This design was run with a modified .lib file in place of the original IHP SG13G2 PDK's. Gate delays, capacitances and power were changed (see the excerpt below), so these are not the results of the original IHP SG13G2. The PDK's .lef, .gds and wire RC files are unchanged.

`config.mk`:
```
export PLATFORM = ihp-sg13g2
export DESIGN_NAME = router_pkt_fifo
export DESIGN_NICKNAME = d
export VERILOG_FILES = /design/src/rtl/router_pkt_fifo.sv
export SDC_FILE = /design/constraint.sdc
export NUM_CORES = 1
export LEC_CHECK = 0
export ABC_AREA = 1
export ABC_CLOCK_PERIOD_IN_PS = 1500
export BUFFER_PORTS_ARGS = -buffer_cell sg13g2_buf_1
export CORE_MARGIN = 18
export CORE_UTILIZATION = 45
export CTS_CLUSTER_SIZE = 6
export DETAILED_ROUTE_END_ITERATION = 10
export LIB_FILES = /design/modified/sg13g2_stdcell_typ_1p20V_25C.lib
export RECOVER_POWER = 25
export SYNTH_ARGS = -nofsm -noshare
export SYNTH_HDL_FRONTEND = slang
export SYNTH_SLANG_ARGS = --single-unit
```
`constraint.sdc`:
```
create_clock -name clock -period 1.5 [get_ports clock]
set_input_delay 0.3 -clock clock [delete_from_list [all_inputs] [get_ports clock]]
set_output_delay 0.3 -clock clock [all_outputs]
set_load 0.005 [all_outputs]
```
`src/rtl/router_pkt_fifo.sv`:
```
// router_pkt_fifo
// Packet-aware output buffer, one instance per destination channel. Each
// entry holds a data byte plus a start-of-packet tag. The read side tracks the
// remaining byte count taken from the packet header, so it can flag the first
// (header) and last (parity) byte of every packet.
//
// Ports:
//   clock        rising-edge clock
//   resetn       asynchronous active-low reset
//   soft_reset   synchronous flush, active-high
//   write_enb    write request
//   lfd_state    data_in is a packet header (SOP tag)
//   data_in      write data
//   read_enb     read request
//   data_out     registered read data, valid when rd_valid
//   rd_valid     data_out updated this cycle
//   rd_sop       data_out is a header (aligned with rd_valid)
//   rd_eop       data_out is the packet's last byte (aligned with rd_valid)
//   empty        no stored entries
//   full         DEPTH entries stored
//   almost_full  fill_level >= AF_THRESH
//   fill_level   stored entry count, 0..DEPTH
//   overflow     sticky: write attempted while full
//   underflow    sticky: read attempted while empty
module router_pkt_fifo #(
  parameter int DATA_W    = 8,
  parameter int DEPTH     = 16,
  parameter int AF_THRESH = DEPTH - 2
) (
  input  logic                     clock,
  input  logic                     resetn,
  input  logic                     soft_reset,
  input  logic                     write_enb,
  input  logic                     lfd_state,
  input  logic [DATA_W-1:0]        data_in,
  input  logic                     read_enb,
  output logic [DATA_W-1:0]        data_out,
  output logic                     rd_valid,
  output logic                     rd_sop,
  output logic                     rd_eop,
  output logic                     empty,
  output logic                     full,
  output logic                     almost_full,
  output logic [$clog2(DEPTH):0]   fill_level,
  output logic                     overflow,
  output logic                     underflow
);

  localparam int AW = $clog2(DEPTH);
  localparam int PW = AW + 1;
  localparam int RW = DATA_W - 1;
  localparam int LW = DATA_W - 2;

  localparam logic [PW-1:0] PTR_ONE   = {{AW{1'b0}}, 1'b1};
  localparam logic [RW-1:0] REM_ONE   = {{(RW-1){1'b0}}, 1'b1};
  localparam logic [RW-1:0] REM_ZERO  = {RW{1'b0}};
  localparam logic [PW-1:0] AF_LEVEL  = PW'(AF_THRESH);

  // Entry layout: {sop_tag, data}
  logic [DATA_W:0]   mem_r [DEPTH];
  logic [PW-1:0]     wr_ptr_r;
  logic [PW-1:0]     rd_ptr_r;
  logic [RW-1:0]     rem_r;

  logic              empty_s;
  logic              full_s;
  logic [PW-1:0]     fill_s;
  logic              wr_accept_s;
  logic              rd_accept_s;
  logic [DATA_W:0]   rd_entry_s;
  logic              rd_hdr_s;
  logic [LW-1:0]     rd_len_s;
  logic [RW-1:0]     rem_nxt_s;
  logic              eop_nxt_s;

  // Pointer-derived status; the extra MSB distinguishes full from empty.
  always_comb begin
    fill_s      = wr_ptr_r - rd_ptr_r;
    empty_s     = (wr_ptr_r == rd_ptr_r);
    full_s      = (wr_ptr_r[AW] != rd_ptr_r[AW]) &&
                  (wr_ptr_r[AW-1:0] == rd_ptr_r[AW-1:0]);
    wr_accept_s = write_enb && !full_s;
    rd_accept_s = read_enb && !empty_s;
  end

  assign empty       = empty_s;
  assign full        = full_s;
  assign fill_level  = fill_s;
  assign almost_full = (fill_s >= AF_LEVEL);

  // Packet tracking: next remaining count and last-byte flag for the entry
  // about to be read. A header always reloads, even mid-packet.
  always_comb begin
    rd_entry_s = mem_r[rd_ptr_r[AW-1:0]];
    rd_hdr_s   = rd_entry_s[DATA_W];
    rd_len_s   = rd_entry_s[DATA_W-1:2];
    rem_nxt_s  = rem_r;
    eop_nxt_s  = 1'b0;
    if (rd_hdr_s) begin
      rem_nxt_s = {1'b0, rd_len_s} + REM_ONE;
      eop_nxt_s = 1'b0;
    end else if (rem_r != REM_ZERO) begin
      rem_nxt_s = rem_r - REM_ONE;
      eop_nxt_s = (rem_r == REM_ONE);
    end else begin
      rem_nxt_s = REM_ZERO;
      eop_nxt_s = 1'b0;
    end
  end

  // Storage array; contents are intentionally left untouched by any reset.
  always_ff @(posedge clock) begin
    if (wr_accept_s && !soft_reset) begin
      mem_r[wr_ptr_r[AW-1:0]] <= {lfd_state, data_in};
    end
  end

  // Pointers, read port, packet tracker and sticky error flags.
  always_ff @(posedge clock or negedge resetn) begin
    if (!resetn) begin
      wr_ptr_r  <= {PW{1'b0}};
      rd_ptr_r  <= {PW{1'b0}};
      rem_r     <= REM_ZERO;
      data_out  <= {DATA_W{1'b0}};
      rd_valid  <= 1'b0;
      rd_sop    <= 1'b0;
      rd_eop    <= 1'b0;
      overflow  <= 1'b0;
      underflow <= 1'b0;
    end else if (soft_reset) begin
      wr_ptr_r  <= {PW{1'b0}};
      rd_ptr_r  <= {PW{1'b0}};
      rem_r     <= REM_ZERO;
      data_out  <= {DATA_W{1'b0}};
      rd_valid  <= 1'b0;
      rd_sop    <= 1'b0;
      rd_eop    <= 1'b0;
      overflow  <= 1'b0;
      underflow <= 1'b0;
    end else begin
      if (wr_accept_s) begin
        wr_ptr_r <= wr_ptr_r + PTR_ONE;
      end
      if (write_enb && full_s) begin
        overflow <= 1'b1;
      end
      if (read_enb && empty_s) begin
        underflow <= 1'b1;
      end
      rd_valid <= rd_accept_s;
      if (rd_accept_s) begin
        rd_ptr_r <= rd_ptr_r + PTR_ONE;
        data_out <= rd_entry_s[DATA_W-1:0];
        rd_sop   <= rd_hdr_s;
        rd_eop   <= eop_nxt_s;
        rem_r    <= rem_nxt_s;
      end else begin
        rd_sop   <= 1'b0;
        rd_eop   <= 1'b0;
      end
    end
  end

endmodule

```
`ihp-sg13g2_excerpts/config.mk`:
```
# Excerpt of ihp-sg13g2/config.mk
# A value set with ?= is a default, which the design's own settings replace.
export DONT_USE_CELLS += \
sg13g2_lgcp_1 \
sg13g2_sighold \
sg13g2_slgcp_1 \
sg13g2_dfrbp_2
export IO_PLACER_V ?= Metal2
export IO_PLACER_H ?= Metal3
export MIN_ROUTING_LAYER    ?= Metal2
export MAX_ROUTING_LAYER    ?= Metal5
```
`ihp-sg13g2_excerpts/tech.lef`:
```
# Excerpt of ihp-sg13g2/lef/sg13g2_tech.lef
LAYER Metal1
  TYPE ROUTING ;
  DIRECTION HORIZONTAL ;
  PITCH 0.42 ;
  WIDTH 0.16 ;
END Metal1
LAYER Metal2
  TYPE ROUTING ;
  DIRECTION VERTICAL ;
  PITCH 0.48 ;
  WIDTH 0.20 ;
END Metal2
LAYER Metal3
  TYPE ROUTING ;
  DIRECTION HORIZONTAL ;
  PITCH 0.42 ;
  WIDTH 0.20 ;
END Metal3
LAYER Metal4
  TYPE ROUTING ;
  DIRECTION VERTICAL ;
  PITCH 0.48 ;
  WIDTH 0.20 ;
END Metal4
LAYER Metal5
  TYPE ROUTING ;
  DIRECTION HORIZONTAL ;
  PITCH 0.42 ;
  WIDTH 0.20 ;
END Metal5
# Excerpt of ihp-sg13g2/lef/sg13g2_stdcell.lef
SITE CoreSite
  CLASS CORE ;
  SIZE 0.48 BY 3.78 ;
END CoreSite
```
`ihp-sg13g2_excerpts/setRC.tcl`:
```
# Excerpt of ihp-sg13g2/setRC.tcl
# Resistance in kohm and capacitance in pF, per um of wire. Final timing uses extracted values instead.
set_layer_rc -layer Metal2 -resistance 2.53519E-03 -capacitance 1.69121E-04
set_layer_rc -layer Metal3 -resistance 1.54329E-03 -capacitance 1.82832E-04
set_layer_rc -layer Metal4 -resistance 6.31424E-04 -capacitance 1.66454E-04
set_layer_rc -layer Metal5 -resistance 6.84051E-04 -capacitance 8.57431E-05
set_wire_rc -signal -resistance 2.07259E-03 -capacitance 1.73072E-04
set_wire_rc -clock -resistance 2.48603E-03 -capacitance 1.44812E-04
```
`ihp-sg13g2_excerpts/modified/cells.lib`:
```
/* modified .lib: these are not the original PDK's values */
/* Excerpt of the modified library that the flow read. Cells: for some kinds of gate, the type with
   the most instances after synthesis of the first run. Some cells of the worst setup path after
   synthesis of the first run are included. Delay tables are given for some arcs of that path, cut
   to the rows and columns near its slews and loads. Of an arc's conditions, only those that set its
   delay on the path are kept. Further tables are examples, with their first few index points only.
   Everything else is left out. */
/* /design/modified/sg13g2_stdcell_typ_1p20V_25C.lib (modified) */
library (sg13g2_stdcell_typ_1p20V_25C) {
  delay_model : table_lookup;
  capacitive_load_unit (1,pf);
  leakage_power_unit : "1pW";
  time_unit : "1ns";
  voltage_unit : "1V";
  input_threshold_pct_fall : 50;
  input_threshold_pct_rise : 50;
  nom_voltage : 1.2;
  output_threshold_pct_fall : 50;
  output_threshold_pct_rise : 50;
  slew_lower_threshold_pct_fall : 20;
  slew_lower_threshold_pct_rise : 20;
  slew_upper_threshold_pct_fall : 80;
  slew_upper_threshold_pct_rise : 80;
  power_lut_template (POWER_7x7ds1) {
    variable_1 : input_transition_time;
    variable_2 : total_output_net_capacitance;
  }
  lu_table_template (TIMING_DELAY_7x7ds1) {
    variable_1 : input_net_transition;
    variable_2 : total_output_net_capacitance;
  }
  power_lut_template (passive_POWER_7x1ds1) {
    variable_1 : input_transition_time;
  }
  cell (sg13g2_a21oi_1) {
    area : 9.072;
    cell_leakage_power : 183.163;
    pin (Y) {
      direction : "output";
      function : "!((A1*A2)+B1)";
      internal_power () {
        related_pin : "B1";
        rise_power (POWER_7x7ds1) {
          index_1 ("0.0186, 0.0966, 0.174");
          index_2 ("0.001, 0.0234, 0.039");
          values ( \
            "0.00213864, 0.00256534, 0.00252598", \
            "0.00208195, 0.00232801, 0.00237381", \
            "0.00222881, 0.00225501, 0.00231175" \
          );
        }
      }
    }
    pin (A1) {
      direction : "input";
      capacitance : 0.00283308;
    }
    pin (A2) {
      direction : "input";
      capacitance : 0.00286652;
    }
    pin (B1) {
      direction : "input";
      capacitance : 0.00270559;
    }
  }
  cell (sg13g2_a21oi_2) {
    area : 14.5152;
    pin (Y) {
      direction : "output";
      function : "!((A1*A2)+B1)";
      timing () {
        related_pin : "B1";
        timing_sense : negative_unate;
        timing_type : combinational;
        when : "(A1 * !A2)";
        cell_rise (TIMING_DELAY_7x7ds1) {
          index_1 ("0.0186, 0.0966");
          index_2 ("0.001, 0.0468");
          values ( \
            "0.0470331, 0.207322", \
            "0.0772835, 0.248548" \
          );
        }
      }
    }
    pin (A1) {
      direction : "input";
      capacitance : 0.00546426;
    }
    pin (A2) {
      direction : "input";
      capacitance : 0.00571546;
    }
    pin (B1) {
      direction : "input";
      capacitance : 0.0053017;
    }
  }
  cell (sg13g2_and3_1) {
    area : 12.7008;
    cell_leakage_power : 171.595;
    pin (X) {
      direction : "output";
      function : "(A*B*C)";
      timing () {
        related_pin : "A";
        timing_sense : positive_unate;
        timing_type : combinational;
        cell_rise (TIMING_DELAY_7x7ds1) {
          index_1 ("0.0186, 0.0966");
          index_2 ("0.001, 0.0234");
          values ( \
            "0.0881024, 0.162198", \
            "0.119266, 0.193862" \
          );
        }
      }
    }
    pin (A) {
      direction : "input";
      capacitance : 0.00261179;
    }
    pin (B) {
      direction : "input";
      capacitance : 0.00258984;
    }
    pin (C) {
      direction : "input";
      capacitance : 0.00259815;
    }
  }
  cell (sg13g2_buf_16) {
    area : 45.36;
    pin (X) {
      direction : "output";
      function : "A";
      timing () {
        related_pin : "A";
        timing_sense : positive_unate;
        timing_type : combinational;
        cell_fall (TIMING_DELAY_7x7ds1) {
          index_1 ("0.0186, 0.0966");
          index_2 ("0.001, 0.3744");
          values ( \
            "0.0681727, 0.139925", \
            "0.10817, 0.181319" \
          );
        }
      }
    }
    pin (A) {
      direction : "input";
      capacitance : 0.0163679;
    }
  }
  cell (sg13g2_buf_8) {
    area : 23.5872;
    cell_leakage_power : 1572.41;
    pin (X) {
      direction : "output";
      function : "A";
    }
    pin (A) {
      direction : "input";
      capacitance : 0.00822315;
    }
  }
  cell (sg13g2_dfrbpq_1) {
    area : 48.9888;
    cell_leakage_power : 730.038;
    pin (Q) {
      direction : "output";
      function : "IQ";
      timing () {
        related_pin : "CLK";
        timing_sense : non_unate;
        timing_type : rising_edge;
        cell_fall (TIMING_DELAY_7x7ds1) {
          index_1 ("0.0186, 0.0966");
          index_2 ("0.001, 0.0234, 0.039");
          values ( \
            "0.180513, 0.244668, 0.285165", \
            "0.224516, 0.288818, 0.329476" \
          );
        }
      }
    }
    pin (CLK) {
      direction : "input";
      capacitance : 0.00326822;
      internal_power () {
        rise_power (passive_POWER_7x1ds1) {
          index_1 ("0.0186, 0.0966");
          values ( \
            "0.00773276, 0.00746235" \
          );
        }
      }
    }
    pin (D) {
      direction : "input";
      capacitance : 0.00167515;
    }
    pin (RESET_B) {
      direction : "input";
      capacitance : 0.00600226;
    }
    ff (IQ,IQN) {
      clear : "RESET_B'";
      clocked_on : "CLK";
      next_state : "D";
    }
  }
  cell (sg13g2_inv_1) {
    area : 5.4432;
    cell_leakage_power : 140.497;
    pin (Y) {
      direction : "output";
      function : "!(A)";
    }
    pin (A) {
      direction : "input";
      capacitance : 0.00283878;
    }
  }
  cell (sg13g2_inv_4) {
    area : 10.8864;
    pin (Y) {
      direction : "output";
      function : "!(A)";
      timing () {
        related_pin : "A";
        timing_sense : negative_unate;
        timing_type : combinational;
        cell_fall (TIMING_DELAY_7x7ds1) {
          index_1 ("0.0186, 0.0966, 0.174");
          index_2 ("0.001, 0.0936, 0.156");
          values ( \
            "0.0169152, 0.0749989, 0.111221", \
            "0.0332595, 0.122384, 0.161789", \
            "0.0415313, 0.157692, 0.204222" \
          );
        }
      }
    }
    pin (A) {
      direction : "input";
      capacitance : 0.0111089;
    }
  }
  cell (sg13g2_mux2_1) {
    area : 18.144;
    cell_leakage_power : 322.704;
    pin (X) {
      direction : "output";
      function : "(!S*A0)+(S*A1)";
      timing () {
        related_pin : "A0";
        timing_sense : positive_unate;
        timing_type : combinational;
        cell_rise (TIMING_DELAY_7x7ds1) {
          index_1 ("0.0186, 0.0966, 0.174");
          index_2 ("0.001, 0.0234");
          values ( \
            "0.0816506, 0.154637", \
            "0.118354, 0.191684", \
            "0.14333, 0.217583" \
          );
        }
      }
    }
    pin (A0) {
      direction : "input";
      capacitance : 0.00322544;
    }
    pin (A1) {
      direction : "input";
      capacitance : 0.00334615;
    }
    pin (S) {
      direction : "input";
      capacitance : 0.00585836;
    }
  }
  cell (sg13g2_nand2_1) {
    area : 7.2576;
    cell_leakage_power : 173.866;
    pin (Y) {
      direction : "output";
      function : "!(A*B)";
    }
    pin (A) {
      direction : "input";
      capacitance : 0.00328996;
    }
    pin (B) {
      direction : "input";
      capacitance : 0.00339506;
    }
  }
  cell (sg13g2_nand2_2) {
    area : 10.8864;
    pin (Y) {
      direction : "output";
      function : "!(A*B)";
      timing () {
        related_pin : "A";
        timing_sense : negative_unate;
        timing_type : combinational;
        cell_rise (TIMING_DELAY_7x7ds1) {
          index_1 ("0.0186, 0.0966, 0.174");
          index_2 ("0.001, 0.0468");
          values ( \
            "0.0241249, 0.102298", \
            "0.0459868, 0.152635", \
            "0.0565501, 0.192296" \
          );
        }
      }
    }
    pin (A) {
      direction : "input";
      capacitance : 0.00637445;
    }
    pin (B) {
      direction : "input";
      capacitance : 0.00651297;
    }
  }
  cell (sg13g2_nor2_1) {
    area : 7.2576;
    cell_leakage_power : 126.044;
    pin (Y) {
      direction : "output";
      function : "!(A+B)";
      internal_power () {
        related_pin : "B";
        rise_power (POWER_7x7ds1) {
          index_1 ("0.0186, 0.0966");
          index_2 ("0.001, 0.0234, 0.039");
          values ( \
            "0.00143851, 0.00170757, 0.00170918", \
            "0.00138479, 0.00154445, 0.00156732" \
          );
        }
      }
    }
    pin (A) {
      direction : "input";
      capacitance : 0.0026758;
    }
    pin (B) {
      direction : "input";
      capacitance : 0.00256877;
    }
  }
  cell (sg13g2_nor2_2) {
    area : 10.8864;
    pin (Y) {
      direction : "output";
      function : "!(A+B)";
      timing () {
        related_pin : "B";
        timing_sense : negative_unate;
        timing_type : combinational;
        cell_fall (TIMING_DELAY_7x7ds1) {
          index_1 ("0.0186, 0.0966, 0.174");
          index_2 ("0.001, 0.0234, 0.039");
          values ( \
            "0.0136324, 0.0328512, 0.0448879", \
            "0.026657, 0.0600644, 0.0755136", \
            "0.0335214, 0.0778762, 0.0976378" \
          );
        }
      }
    }
    pin (A) {
      direction : "input";
      capacitance : 0.00510692;
    }
    pin (B) {
      direction : "input";
      capacitance : 0.0049318;
    }
  }
  cell (sg13g2_o21ai_1) {
    area : 9.072;
    cell_leakage_power : 305.202;
    pin (Y) {
      direction : "output";
      function : "!((A1+A2)*B1)";
      timing () {
        related_pin : "A1";
        timing_sense : negative_unate;
        timing_type : combinational;
        cell_rise (TIMING_DELAY_7x7ds1) {
          index_1 ("0.0186, 0.0966, 0.174");
          index_2 ("0.001, 0.0234, 0.039");
          values ( \
            "0.082215, 0.275061, 0.40711", \
            "0.117278, 0.314919, 0.447317", \
            "0.140077, 0.349031, 0.481913" \
          );
        }
      }
    }
    pin (A1) {
      direction : "input";
      capacitance : 0.00360756;
    }
    pin (A2) {
      direction : "input";
      capacitance : 0.00357444;
    }
    pin (B1) {
      direction : "input";
      capacitance : 0.0034343;
    }
  }
  cell (sg13g2_tiehi) {
    area : 7.2576;
    cell_leakage_power : 64.4534;
    pin (L_HI) {
      direction : "output";
      function : "1";
    }
  }
  cell (sg13g2_xnor2_1) {
    area : 14.5152;
    cell_leakage_power : 457.702;
    pin (Y) {
      direction : "output";
      function : "!(A^B)";
      timing () {
        related_pin : "A";
        timing_sense : positive_unate;
        timing_type : combinational;
        when : "B";
        cell_fall (TIMING_DELAY_7x7ds1) {
          index_1 ("0.0186, 0.0966, 0.174");
          index_2 ("0.001, 0.0234");
          values ( \
            "0.091839, 0.216656", \
            "0.137687, 0.262765", \
            "0.167924, 0.293619" \
          );
        }
      }
    }
    pin (A) {
      direction : "input";
      capacitance : 0.00511583;
    }
    pin (B) {
      direction : "input";
      capacitance : 0.00463036;
    }
  }
}
```
Results with the modified .lib:
Yosys cells after proc, flatten, opt, wreduce, memory -nomap -nowiden
Memories as Yosys holds them, arrays and structs flattened.
Cells that the tools add are included.
{ "classes": {"addsub": 5, "multipliers": 0, "div_mod_pow": 0, "magnitude_cmp": 1, "n_eq_ne": 4, "shifts": 0, "n_mux": 23, "bitwise": 0, "n_reduce_logical": 14} }
{ "ops": {"columns": ["op", "count"], "rows": [
  ["$mux 7", 4],
  ["$mux 5", 4],
  ["$mux 8", 2],
  ["$mux 1", 13],
  ["$add 5x1->5 const B", 2],
  ["$reduce_bool 2->1", 4],
  ["$add 6x1->7 const B", 1],
  ["$eq 7x1->1 const B", 1],
  ["$reduce_bool 7->1", 1],
  ["$sub 7x1->7 const B", 1],
  ["$logic_and 1x1->1", 6],
  ["$eq 5x5->1", 1],
  ["$ge 5x4->1 const B", 1],
  ["$sub 5x5->5", 1],
  ["$eq 4x4->1", 1],
  ["$logic_not 1->1", 3],
  ["$ne 1x1->1", 1]
]} }
{ "word_totals": {"reg_bits": 30, "latch_bits": 0, "mem_bits_rw": 144, "romBits": 0, "in_bits": 14, "out_inout_bits": 21, "wordCells": 57, "memories": 1} }
{ "memory_table": {"columns": ["name", "words", "width", "rd", "rd_ports_with_merged_regs", "wr", "line", "rtl"], "rows": [
  ["mem_r", 16, 9, 1, 0, 1, "60", "logic [DATA_W:0] mem_r [DEPTH];"]
]} }

Logic depth before layout (Yosys ltp)
Gate-level depths: netlist of the first run.
{ "depth": {"word_depth": 7, "mapped_depth": 19, "depth_no_buf": 17} }

Worst setup path after synthesis of the first run
Ideal clock, no wire load.
{ "synth_path": {"path_type": "reg2reg", "from": "reg rd_ptr_r[1]", "to": "mem mem_r[13][7] (netlist name)", "setup_time_ns": 0.145, "arrival_time_ns": 1.185, "t_required_ns": 1.355, "path_slack_ns": 0.171, "stages_incl_launch_ff": 16, "n_path_buf": 3, "synth_period_minus_slack_ns": 1.329, "cell_sequence": "dfrbpq_1 > buf_16 > xnor2_1 > nand2_2 > nor3_2 > nor2_2 > inv_4 > nor2_2 > inv_8 > nor3_2 > inv_4 > nor2_2 > buf_8 > buf_16 > nor2_2 > a21oi_2"} }
{ "synth_via": {"elab_chain_len": 7} }
{ "synth_rtl": {"columns": ["element", "line", "rtl"], "rows": [
  ["start: declaration", "62", "logic [PW-1:0] rd_ptr_r;"],
  ["start signal: assignment", "122", "rd_ptr_r <= {PW{1'b0}};"],
  ["start signal: assignment", "132", "rd_ptr_r <= {PW{1'b0}};"],
  ["start signal: assignment", "152", "rd_ptr_r <= rd_ptr_r + PTR_ONE;"],
  ["$eq 4x4->1", "81", "(wr_ptr_r[AW-1:0] == rd_ptr_r[AW-1:0]);"],
  ["$logic_and 1x1->1", "80", "full_s = (wr_ptr_r[AW] != rd_ptr_r[AW]) &&"],
  ["via full", "42", "output logic full,"],
  ["$logic_not 1->1", "82", "wr_accept_s = write_enb && !full_s;"],
  ["$logic_and 1x1->1", "82", null],
  ["$logic_and 1x1->1", "113", "if (wr_accept_s && !soft_reset) begin"],
  ["$mux 1", "113", null],
  ["$mux 1 (implied by the code)", "114", "mem_r[wr_ptr_r[AW-1:0]] <= {lfd_state, data_in};"],
  ["end: declaration", "60", null]
]} }
The timed path passes the listed nets, and every way through them passes these cells.

Worst setup path after layout of the first run
{ "layout_path": {"from": "reg rd_ptr_r[1]", "to": "out almost_full"} }
{ "layout_via": {"elab_chain_len": 2} }
{ "layout_rtl": {"columns": ["element", "line", "rtl"], "rows": [
  ["$sub 5x5->5", "78", "fill_s = wr_ptr_r - rd_ptr_r;"],
  ["$ge 5x4->1", "89", "assign almost_full = (fill_s >= AF_LEVEL);"],
  ["end: declaration", "43", "output logic almost_full,"]
]} }
Every way passes these cells.

Cells and area after synthesis of the first run, for the excerpt's cell types
{ "synth_cells_by_type": {"columns": ["cell", "count", "area_um2"], "rows": [
  ["nor2_1", 283, 2053.9],
  ["dfrbpq_1", 174, 8524.1],
  ["a21oi_1", 119, 1079.6],
  ["inv_1", 79, 430.0],
  ["a21oi_2", 49, 711.2],
  ["buf_8", 22, 518.9],
  ["nor2_2", 22, 239.5],
  ["buf_16", 9, 408.2],
  ["nand2_1", 6, 43.5],
  ["xnor2_1", 5, 72.6],
  ["inv_4", 5, 54.4],
  ["o21ai_1", 4, 36.3],
  ["nand2_2", 3, 32.7],
  ["mux2_1", 1, 18.1],
  ["and3_1", 1, 12.7],
  ["tiehi", 1, 7.3],
  ["other types (13)", 258, 2496.3],
  ["total", 1041, 16739.4]
]} }

Slew, load and delay along the worst setup path after synthesis of the first run
Ideal clock, no wire load.
{ "synth_launch": {"path_type": "reg2reg", "launch_clk_at_ns": 0.0000} }
{ "synth_arcs": {"columns": ["cell", "arc", "edges", "input_transition_ns", "fanout", "output_load_pF", "arc_delay_ns", "out_arrival_ns"], "rows": [
  ["dfrbpq_1", "CLK to Q", "rise to fall", 0.0000, 1, 0.0161, 0.2132, 0.2132],
  ["buf_16", "A to X", "fall to fall", 0.0676, 5, 0.0269, 0.0983, 0.3116],
  ["xnor2_1", "A to Y", "fall to fall", 0.0245, 3, 0.0137, 0.1659, 0.4774],
  ["nand2_2", "A to Y", "fall to rise", 0.1272, 2, 0.0077, 0.0674, 0.5448],
  ["nor3_2", "C to Y", "rise to fall", 0.0540, 3, 0.0127, 0.0332, 0.5780],
  ["nor2_2", "B to Y", "fall to rise", 0.0301, 3, 0.0166, 0.0572, 0.6352],
  ["inv_4", "A to Y", "rise to fall", 0.0598, 3, 0.0098, 0.0326, 0.6678],
  ["nor2_2", "B to Y", "fall to rise", 0.0216, 2, 0.0253, 0.0732, 0.7410],
  ["inv_8", "A to Y", "rise to fall", 0.0846, 10, 0.0294, 0.0429, 0.7839],
  ["nor3_2", "C to Y", "fall to rise", 0.0294, 2, 0.0139, 0.0747, 0.8586],
  ["inv_4", "A to Y", "rise to fall", 0.0850, 4, 0.0192, 0.0475, 0.9060],
  ["nor2_2", "B to Y", "fall to rise", 0.0331, 1, 0.0084, 0.0401, 0.9461],
  ["buf_8", "A to X", "rise to rise", 0.0425, 9, 0.0377, 0.0885, 1.0346],
  ["buf_16", "A to X", "rise to rise", 0.0358, 10, 0.0573, 0.0815, 1.1161],
  ["nor2_2", "B to Y", "rise to fall", 0.0312, 1, 0.0052, 0.0197, 1.1358],
  ["a21oi_2", "B1 to Y", "fall to rise", 0.0175, 1, 0.0017, 0.0489, 1.1847]
]} }
{ "synth_capture": {"arrival_time_ns": 1.1847, "t_required_ns": 1.3552, "path_slack_ns": 0.1705} }

Results with the modified .lib:
==> results of run 1 <==
==> power breakdown <==
group	total, mW	internal, mW	switching [mW]
combinational	3.36	1.24	2.12
sequential	5.65	5.31	0.334
clock	4.11	2.49	1.62
==> logic make-up (layout without fill, tap and decap cells) <==
kind of cell              count (synthesis)  in the layout  synth area share [%]
buffers and inverters                   165            350                 11.38
and+or+nand+nor                         512            512                 25.42
AOI/OAI and AO/OA                       182            182                 11.61
DFF                                     174            174                 50.92
other                                     1            144               0.04336
xor gates and xnor gates                  6              6                0.5203
muxes                                     1              1                0.1084
==> path summary, 6_finish.rpt <==
path,start,endpoint,depth (start not counted)
min reg2reg,mem_r[11][6]$_DFFE_PP_,mem_r[11][6]$_DFFE_PP_,2
max reg2reg,rd_ptr_r[1]$_DFFE_PN0P_,mem_r[5][1]$_DFFE_PP_,15
min in group asynchronous,resetn,rd_valid$_DFF_PN0_,1
max in group asynchronous,resetn,wr_ptr_r[0]$_DFFE_PN0P_,2
min,read_enb,underflow$_DFFE_PN0P_,3
max,rd_ptr_r[1]$_DFFE_PN0P_,almost_full,10
==> layer usage <==
metal / wire [um] / share of wire, % / track usage, %
Metal5: 0 / 0 / 0
Metal2: 17290 / 54 / 19.86
Metal4: 573 / 1.8 / 0
Metal3: 14280 / 44 / 13.48
==> flip-flops by register name, summed over array words and instances, names as in the netlist <==
register / count
data_out: 8
rd_sop: 1
overflow: 1
rd_ptr_r: 5
wr_ptr_r: 5
underflow: 1
mem_r: 144
rd_eop: 1
rd_valid: 1
rem_r: 7
==> cell usage after synthesis, drive strengths merged <==
cell,instances
tiehi,1
a221oi,2
nor2,305
nor3,97
and3,1
a22oi,8
mux2,1
dfrbpq,174
buf,74
nand2b,4
a21oi,168
o21ai,4
xor2,1
nand2,9
inv,91
nor2b,69
xnor2,5
nor4,27
==> repair_timing <==
action,4_1_cts,5_1_grt
pin swaps,4,20
gates resized for setup,55,85
setup endpoints to repair,17,154
setup buffers,2,24
cloned,0,0
==> through the flow <==
stage / setup slack, ps / utilization, % / TNS (ps) / instance area, um^2 / power, mW
2_1_floorplan: 170.5 / - / 0 / 17780 / 7.641
3_3_place_gp: -43.21 / 50.22 / -171.4 / 18270 / 8.643
3_5_place_dp: -70.30 / 50.22 / -423.8 / 18270 / 8.715
4_1_cts: -213.1 / 55.68 / -3353 / 20250 / 12.95
5_1_grt: -287.8 / 57.50 / -8469 / 20920 / 13.90
6_report: -193.8 / 57.50 / -857.2 / 20920 / 13.11
==> layout by cell type (no fill, tap or decap), types with 2 or more instances in the layout <==
master,count
nor3_2,25
a21oi_2,54
buf_4,20
inv_2,9
nand2b_1,4
buf_2,39
tiehi,144
buf_8,76
nor2_2,57
nor2_1,248
inv_1,76
a22oi_1,8
a21oi_1,114
o21ai_1,4
nor2b_1,65
inv_4,5
a221oi_1,2
nor2b_2,4
nor4_2,10
nand2_2,4
nor3_1,72
dfrbpq_2,3
xnor2_1,5
dfrbpq_1,171
buf_16,19
nor4_1,17
nand2_1,5
buf_1,105
==> layout make-up <==
type / instances / area share, %
Inverter: 91 / 2.637
Tie cell: 144 / 4.997
Clock buffer: 63 / 8.163
Multi-Input combinational cell: 701 / 32.17
Timing Repair Buffer: 196 / 11.25
Sequential cell: 174 / 40.78
==> critical path, stage by stage (launching register included) <==
cell and delay, ps:
dfrbpq_2 220, xnor2_1 140, inv_1 50, nor2_1 30, a21oi_2 110, a21oi_2 100, xnor2_1 170, nor2b_1 50
nor2_1 20, inv_1 30, buf_2 80
==> qor.csv, run 1 <==
metric,value,unit
Setup-failing EPs final,22,
worst supply voltage drop on vdd,0.01180,V
maximum number of pins on one net before global-route repair,17,
Total Nets Final,1371,
final critical-path setup slack,-193.8,ps
Synth area leader,dfrbpq_1,
num tapcells,0,
row count,50,
Cell Pwr Density,627.0,nW/um^2
height of the chip,228.9,um
Final Routed Wirelength,32.15,mm
static power due to leakage,1432,nW
number of H-tree branching levels,5,
diodes inserted,0,
GRT Util Overall,8.178,%
fin cells,1369,
Tcrit/Tclk final,112.9,%
initial DRC count,307,
placed wire-length estimate after detailed placement,23.88,mm
# clock sinks,174,
Final Slew Violations,0,
# fillers,1964,
total area of multi-input combinational cells,6730,um^2
pins over their fanout limit,1,
area taken by flip-flops and latches,8529,um^2
core area,36380,um^2
synth warn,1,
number of distinct library cells after synthesis,29,
antenna violation net count after detailed routing,0,
number of I/O port buffers,34,
sequential area share after synthesis,50.92,%
clock-pin transition on the worst setup and hold timing paths,30,ps
worst min path class,input port to flip-flop,
number of max-cap violations,0,
detail-routed via count per cell,5.510,
fraction of final layout cells with drive strength greater than 1,23.81,%
cell types occupying the most area after synthesis,"dfrbpq_1, nor2_1, a21oi_1, nor3_1, a21oi_2",
result of the run,finished with violations,
required time worst endpoint,1200,ps
number of global-route vias before repair,7620,
die area,52380,um^2
number of cells after detailed placement,1283,
RSZ-0062 raised after global routing,yes,
final critical delay including setup and external delays,1694,ps
post-synth top area share,50.92,%
total clock buffers created by CTS,49,
wire length of the first global-routing pass,49.71,mm
maximum buffer depth of the clock tree,3,
worst-path maximum fanout,3,
maximum achievable frequency,590.4,MHz
clock tree from TritonCTS,done,
crit path launch type,flip-flop,
critical path start-end classification,flip-flop to primary output,
average routed wire per standard cell,23.48,um
number of antenna violations at the first check in global routing,0,
initial cell density of the core,46.01,%
clock root buffer,buf_8,
Fin Clk Skew,17.04,ps
cell area after synthesis,16740,um^2
Final GP Congestion,0.4385,
area added between synthesis and finish,24.95,%
leftover overflow at the end of global routing,0,
post-cts hold buffer count,0,
Via Count,7543,
arrival time at the worst endpoint,1390,ps
number of placed I/O pins,35,
violated checks,"max-fanout violations, negative setup slack",
total count of hold-check failures in the final report,0,
number of optimization iterations in the first detailed-route pass,5,
Crit. End Element,primary output,
floorplan die width,228.9,um
insertion delay of the later-clocked pin in the worst-skew pair,420,ps
count of unresolved DRC violations after routing,0,
syn avg cell area,16.08,um^2
"reg-to-reg slack, setup",-40,ps
worst slew margin relative to its limit,88.58,%
flop and latch count out of synthesis,174,
slew at the pin with the worst max-slew slack,286.3,ps
Synth Instances,1041,
worst hold slack,107.3,ps
Note: power is estimated with default switching activity, not from simulation.
==> run 2: changes to the inputs <==
--- a/config.mk
+++ b/config.mk
@@ -13,7 +13,8 @@
 export CTS_CLUSTER_SIZE = 6
 export DETAILED_ROUTE_END_ITERATION = 10
 export LIB_FILES = /design/modified/sg13g2_stdcell_typ_1p20V_25C.lib
-export RECOVER_POWER = 25
+export MAX_ROUTING_LAYER = Metal4
+export RECOVER_POWER = 100
 export SYNTH_ARGS = -nofsm -noshare
 export SYNTH_HDL_FRONTEND = slang
 export SYNTH_SLANG_ARGS = --single-unit
Results with the modified .lib:
==> qor.csv, run 2 (synthesis gave the netlist of run 1 again) <==
metric,value,unit,change
result of the run,finished with violations,,
violated checks,"max-fanout violations, negative setup slack",,
proportion of power drawn by the clock network,31.3,%,about the same
number of optimization iterations in the first detailed-route pass,5,,unchanged
final critical-path setup slack,-183.9,ps,+9.915 ps
initial cell density of the core,46.01,%,unchanged
Post-Place Cell Area,18270,um^2,unchanged
worst slew margin relative to its limit,88.80,%,+0.22 points
Tcrit/Tclk final,112.3,%,-0.66 points
clock tree from TritonCTS,done,,
crit path buf inv count,3,,unchanged
initial DRC count,311,,+1.3%
crit path launch type,flip-flop,,
post-cts hold buffer count,0,,unchanged
number of max-cap violations,0,,unchanged
final critical delay including setup and external delays,1684,ps,-9.915 ps
maximum number of pins on one net before global-route repair,17,,unchanged
ordered list of cells on the worst path,xnor2_1 -> inv_1 -> nor2_1 -> a21oi_2 -> a21oi_2 -> xnor2_1 -> nor2b_1 -> nor2_1 -> inv_1 -> buf_2,,
final instance area,20890,um^2,-0.13%
Tot Pwr,13.10,mW,about the same
diodes inserted,0,,unchanged
Final Slew Violations,0,,unchanged
maximum cell stage delay along the critical path,230,ps,about the same
number of H-tree branching levels,5,,unchanged
total count of hold-check failures in the final report,0,,unchanged
wire length of the first global-routing pass,49.85,mm,+0.28%
antenna violation net count after detailed routing,0,,unchanged
Setup Total Neg Slack,-13130,ps,"-12,270 ps"
Crit. End Element,primary output,,
number of cells after detailed placement,1283,,unchanged
clock-pin transition on the worst setup and hold timing paths,30,ps,about the same
RSZ-0062 raised after global routing,yes,,
worst hold slack,107.9,ps,+0.6210 ps
Switch Pwr,4.065,mW,-0.19%
maximum buffer depth of the clock tree,3,,unchanged
Final Routed Wirelength,32.16,mm,about the same
fin cells,1369,,unchanged
count of unresolved DRC violations after routing,0,,unchanged
pre-CTS WS,-70.30,ps,unchanged
maximum achievable frequency,593.9,MHz,+0.59%
Final GP Congestion,0.5366,,+22%
placed wire-length estimate after detailed placement,23.88,mm,unchanged
Internal Pwr Total,9.038,mW,about the same
Total Nets Final,1371,,unchanged
leftover overflow at the end of global routing,0,,unchanged
required time worst endpoint,1200,ps,about the same
GRT Util Overall,11.31,%,+3.1 points
detail-routed via count per cell,5.469,,-0.74%
area added between synthesis and finish,24.79,%,
total clock buffers created by CTS,49,,unchanged
fraction of final layout cells with drive strength greater than 1,23.30,%,-0.51 points
worst supply voltage drop on vdd,0.01183,V,+0.28%
critical-path cell with the highest stage delay,dfrbpq_2,,
arrival time at the worst endpoint,1380,ps,about the same
worst-path maximum fanout,3,,unchanged
Setup-failing EPs final,148,,+570%
clock root buffer,buf_8,,
worst min path class,input port to flip-flop,,
average routed wire per standard cell,23.49,um,about the same
number of antenna violations at the first check in global routing,0,,unchanged
"commonest cells after routing, fill and taps aside","nor2_1, dfrbpq_1, tiehi",,
flip-flop count of the largest register after layout,144,,unchanged
floorplan die width,228.9,um,unchanged
Fin Clk Skew,17.24,ps,+0.1928 ps
Cell Pwr Density,627.3,nW/um^2,about the same
height of the chip,228.9,um,unchanged
pins over their fanout limit,1,,unchanged
die area,52380,um^2,unchanged
core area,36380,um^2,unchanged
critical path start-end classification,flip-flop to primary output,,
static power due to leakage,1432,nW,about the same
slew at the pin with the worst max-slew slack,280.8,ps,-5.498 ps
number of global-route vias before repair,7664,,+0.58%
sequential cell fraction of total power,43.1,%,about the same
Via Count,7487,,-0.74%
num tapcells,0,,unchanged
"Largest delay share family, worst path",XOR/XNOR gates,,
core occupancy in the finished layout,57.42,%,-0.075 points
insertion delay of the later-clocked pin in the worst-skew pair,410,ps,about the same
row count,50,,unchanged
number of I/O port buffers,34,,unchanged
part of the power in combinational logic,25.6,%,about the same
# clock sinks,174,,unchanged
"most common cell after layout, fill and taps aside",nor2_1,,
number of placed I/O pins,35,,unchanged
Sw Share,31.02,%,-0.037 points
==> run 2: cell count changes in the layout (fill, tap and decap cells not counted) <==
cell,before,now
buf_1,105,106
buf_2,39,38
nand2_1,5,6
nand2_2,4,3
nor2_1,248,252
nor2_2,57,53
nor3_1,72,73
nor3_2,25,24
==> run 2: layout make-up <==
class                      count  area (um^2)
sequential                   174         8529
fill                        1969        15490
multi-input combinational    701         6704
clock buffer                  63         1707
tie                          144         1045
inverter                      91        551.6
timing repair buffer         196         2351
==> run 2: what timing repair did <==
item                       CTS  global route
pin swaps                    4            20
cloned                       0             0
setup endpoints to repair   17           154
gates resized for setup     55            85
setup buffers                2            24
==> run 2: worst paths after layout <==
| kind | startpoint | end | slack [ps] | depth (start not counted) |
|---|---|---|---|---|
| setup / recovery | rd_ptr_r[1]$_DFFE_PN0P_ | almost_full | -180 | 10 |
| hold / removal | read_enb | underflow$_DFFE_PN0P_ | 110 | 3 |
| setup reg to reg | rd_ptr_r[1]$_DFFE_PN0P_ | mem_r[5][1]$_DFFE_PP_ | -180 | 15 |
| max in group asynchronous | resetn | wr_ptr_r[0]$_DFFE_PN0P_ | 870 | 2 |
| min in group asynchronous | resetn | rd_valid$_DFF_PN0_ | 280 | 1 |
| hold reg to reg | mem_r[11][6]$_DFFE_PP_ | mem_r[11][6]$_DFFE_PP_ | 320 | 2 |
==> run 2: worst min-delay path: cells and delay by family <==
family,cells,cell delay (ps)
AO/OA/AOI/OAI,1,90
AND/OR/NAND/NOR,1,20
buffers and inverters,1,60
==> run 2: power by group through the flow <==
stage	Combinational [mW]	Sequential [mW]	Clock (mW)
after global placement	2.99	5.66	0
after CTS	3.14	5.65	4.15
after floorplan	2.08	5.57	0
final	3.36	5.65	4.10
after global routing	3.79	5.73	4.37
after detailed placement	3.05	5.67	0
==> run 2: layer usage <==
layer   vias to the layer above  routed length (um)  share of wire [%]  track usage, %
Metal2                     3382               17240                 54           19.89
Metal3                       99               14320                 45           13.48
Metal4                        0                 598                1.9               0
Metal1                     4006                   -                  -               -
Metal5                        -                   0                  0               -
==> run 3: changes to the inputs <==
--- a/config.mk
+++ b/config.mk
@@ -7,7 +7,8 @@
 export LEC_CHECK = 0
 export ABC_AREA = 1
 export ABC_CLOCK_PERIOD_IN_PS = 1500
-export BUFFER_PORTS_ARGS = -buffer_cell sg13g2_buf_1
+export BUFFER_PORTS_ARGS = -buffer_cell sg13g2_buf_2
+export CORE_ASPECT_RATIO = 0.75
 export CORE_MARGIN = 18
 export CORE_UTILIZATION = 45
 export CTS_CLUSTER_SIZE = 6
Results with the modified .lib:
==> qor.csv, run 3 (synthesis gave the netlist of run 1 again) <==
metric,value,unit,change
count of unresolved DRC violations after routing,0,,unchanged
crit path launch type,flip-flop,,
worst min path class,input port to flip-flop,,
capture instance of the worst register-to-register path,mem_r[6][6]$_DFFE_PP_,,
clock root buffer,buf_8,,
clock tree from TritonCTS,done,,
Cell Pwr Density,630.2,nW/um^2,+0.45%
Setup-failing EPs final,123,,-17%
wire length of the first global-routing pass,50.69,mm,+1.7%
detail-routed via count per cell,5.481,,+0.22%
Setup Total Neg Slack,-4729,ps,+8401 ps
RSZ-0062 raised after global routing,yes,,
Sw Share,30.70,%,-0.32 points
total area of multi-input combinational cells,6407,um^2,-4.4%
critical path start-end classification,flip-flop to primary output,,
number of cells after detailed placement,1280,,-0.23%
placed wire-length estimate after detailed placement,24.07,mm,+0.80%
number of H-tree branching levels,5,,unchanged
Switch Pwr,3.966,mW,-2.4%
Internal Pwr Total,8.953,mW,-0.94%
depth of the worst hold-timing path,3,,unchanged
fin cells,1374,,+0.37%
number of global-route vias before repair,7915,,+3.3%
worst hold slack,119.3,ps,+11.47 ps
flip-flop count of the largest register after layout,144,,unchanged
"most common cell after layout, fill and taps aside",nor2_1,,
number of antenna violations at the first check in global routing,0,,unchanged
antenna violation net count after detailed routing,0,,unchanged
Tcrit/Tclk final,112.8,%,+0.52 points
"commonest cells after routing, fill and taps aside","nor2_1, dfrbpq_1, tiehi",,
area added between synthesis and finish,22.49,%,
Final GP Congestion,0.5538,,+3.2%
area taken by flip-flops and latches,8528,um^2,about the same
fraction of final layout cells with drive strength greater than 1,19.14,%,-4.2 points
GRT Util Overall,11.21,%,-0.11 points
worst supply voltage drop on vdd,0.007418,V,-37%
Hold Crit Endpoint,underflow$_DFFE_PN0P_,,
maximum number of pins on one net before global-route repair,17,,unchanged
number of max-cap violations,0,,unchanged
Fin Clk Skew,14.78,ps,-2.456 ps
row count,43,,-14%
wl on Metal2,15.86,mm,-8.0%
# fillers,1974,,+0.25%
pins over their fanout limit,1,,unchanged
part of the power in combinational logic,24.5,%,-1.1 points
Crit. End Element,primary output,,
number of optimization iterations in the first detailed-route pass,5,,unchanged
Final Slew Violations,0,,unchanged
average routed wire per standard cell,23.43,um,-0.28%
launching point of the worst reg2reg path,rd_ptr_r[1]$_DFFE_PN0P_,,
maximum buffer depth of the clock tree,3,,unchanged
depth of the worst register-to-register path,14,,-1
initial cell density of the core,46.34,%,+0.33 points
number of placed I/O pins,35,,unchanged
proportion of power drawn by the clock network,31.9,%,+0.6 points
detailed-routed wire length on Metal4,483,um,-19%
num tapcells,0,,unchanged
static power due to leakage,1429,nW,-0.24%
sequential cell fraction of total power,43.7,%,+0.6 points
initial DRC count,224,,-28%
number of I/O port buffers,34,,unchanged
Final Routed Wirelength,32.19,mm,about the same
Via Count,7531,,+0.59%
Tot Pwr,12.92,mW,-1.4%
diodes inserted,0,,unchanged
total count of hold-check failures in the final report,0,,unchanged
crit path launch,rd_ptr_r[1]$_DFFE_PN0P_,,
height of the chip,203.0,um,-11%
required time worst endpoint,1200,ps,about the same
maximum achievable frequency,591.1,MHz,-0.46%
worst slew margin relative to its limit,88.97,%,+0.17 points
Routed Metal3 length,15.85,mm,+11%
launch point of the worst hold path,read_enb,,
worst-path maximum fanout,3,,unchanged
final critical delay including setup and external delays,1692,ps,+7.814 ps
arrival time at the worst endpoint,1390,ps,about the same
# clock sinks,174,,unchanged
slew at the pin with the worst max-slew slack,276.5,ps,-4.321 ps
result of the run,finished with violations,,
leftover overflow at the end of global routing,0,,unchanged
insertion delay of the later-clocked pin in the worst-skew pair,410,ps,about the same
Total Nets Final,1376,,+0.36%
"reg-to-reg slack, setup",-80,ps,+100 ps
clock-pin transition on the worst setup and hold timing paths,30,ps,about the same
die area,52530,um^2,+0.28%
core area,36120,um^2,-0.70%
final critical-path setup slack,-191.7,ps,-7.814 ps
floorplan die width,258.7,um,+13%
core occupancy in the finished layout,56.76,%,-0.66 points
violated checks,"max-fanout violations, negative setup slack",,
total clock buffers created by CTS,49,,unchanged
[run 3: worst max path at each step]
stage	to	slack (ps)	depth (start not counted)
finish	almost_full	-190	10
global route	almost_full	-350	10
global placement	rem_r[1]$_DFFE_PN0P_	-90	14
CTS	almost_full	-220	10
detailed placement	rem_r[2]$_DFFE_PN0P_	-80	14
floorplan	mem_r[13][7]$_DFFE_PP_	170	15
[run 3: cell type report]
type	count	area share, %
multi-input combinational	701	31.25
tie	144	5.097
sequential	174	41.59
clock buffer	63	8.327
inverter	91	2.672
timing repair buffer	201	11.07
[run 3: layer usage]
layer / track usage, % / vias up / part of all wire (%)
Metal5: - / - / 0
Metal4: 0 / 0 / 1.5
Metal3: 15.03 / 94 / 49
Metal2: 17.69 / 3408 / 49
Metal1: - / 4029 / -
[run 3: repair_timing]
| item | 4_1_cts | 5_1_grt |
|---|---|---|
| hold buffers | 0 | 0 |
| gates resized for setup | 11 | 48 |
| pin swaps | 5 | 8 |
| setup endpoints to repair | 20 | 144 |
| setup buffers | 6 | 25 |
[run 3: per-stage QoR]
step	setup WS (ps)	area, um^2
global placement	-85.94	18260
detailed placement	-82.12	18260
CTS	-224.3	20070
global route	-350.7	20500
finish	-191.7	20500
floorplan	170.5	17780
[run 3: power groups by stage]
stage	clock [mW]	combinational, mW	sequential [mW]
after floorplan	0	2.08	5.57
after detailed placement	0	3.02	5.67
after CTS	4.16	3.08	5.64
after global routing	4.38	3.58	5.71
final	4.12	3.16	5.64
after global placement	0	2.96	5.66
[run 3: worst max-delay path, cell delays in order (launching register included)]
cell	delay (ps)
dfrbpq_2	230
xnor2_1	140
inv_1	50
nor2_1	30
a21oi_2	110
a21oi_2	90
xnor2_1	150
nor2b_1	50
nor2_1	20
inv_1	30
buf_2	70
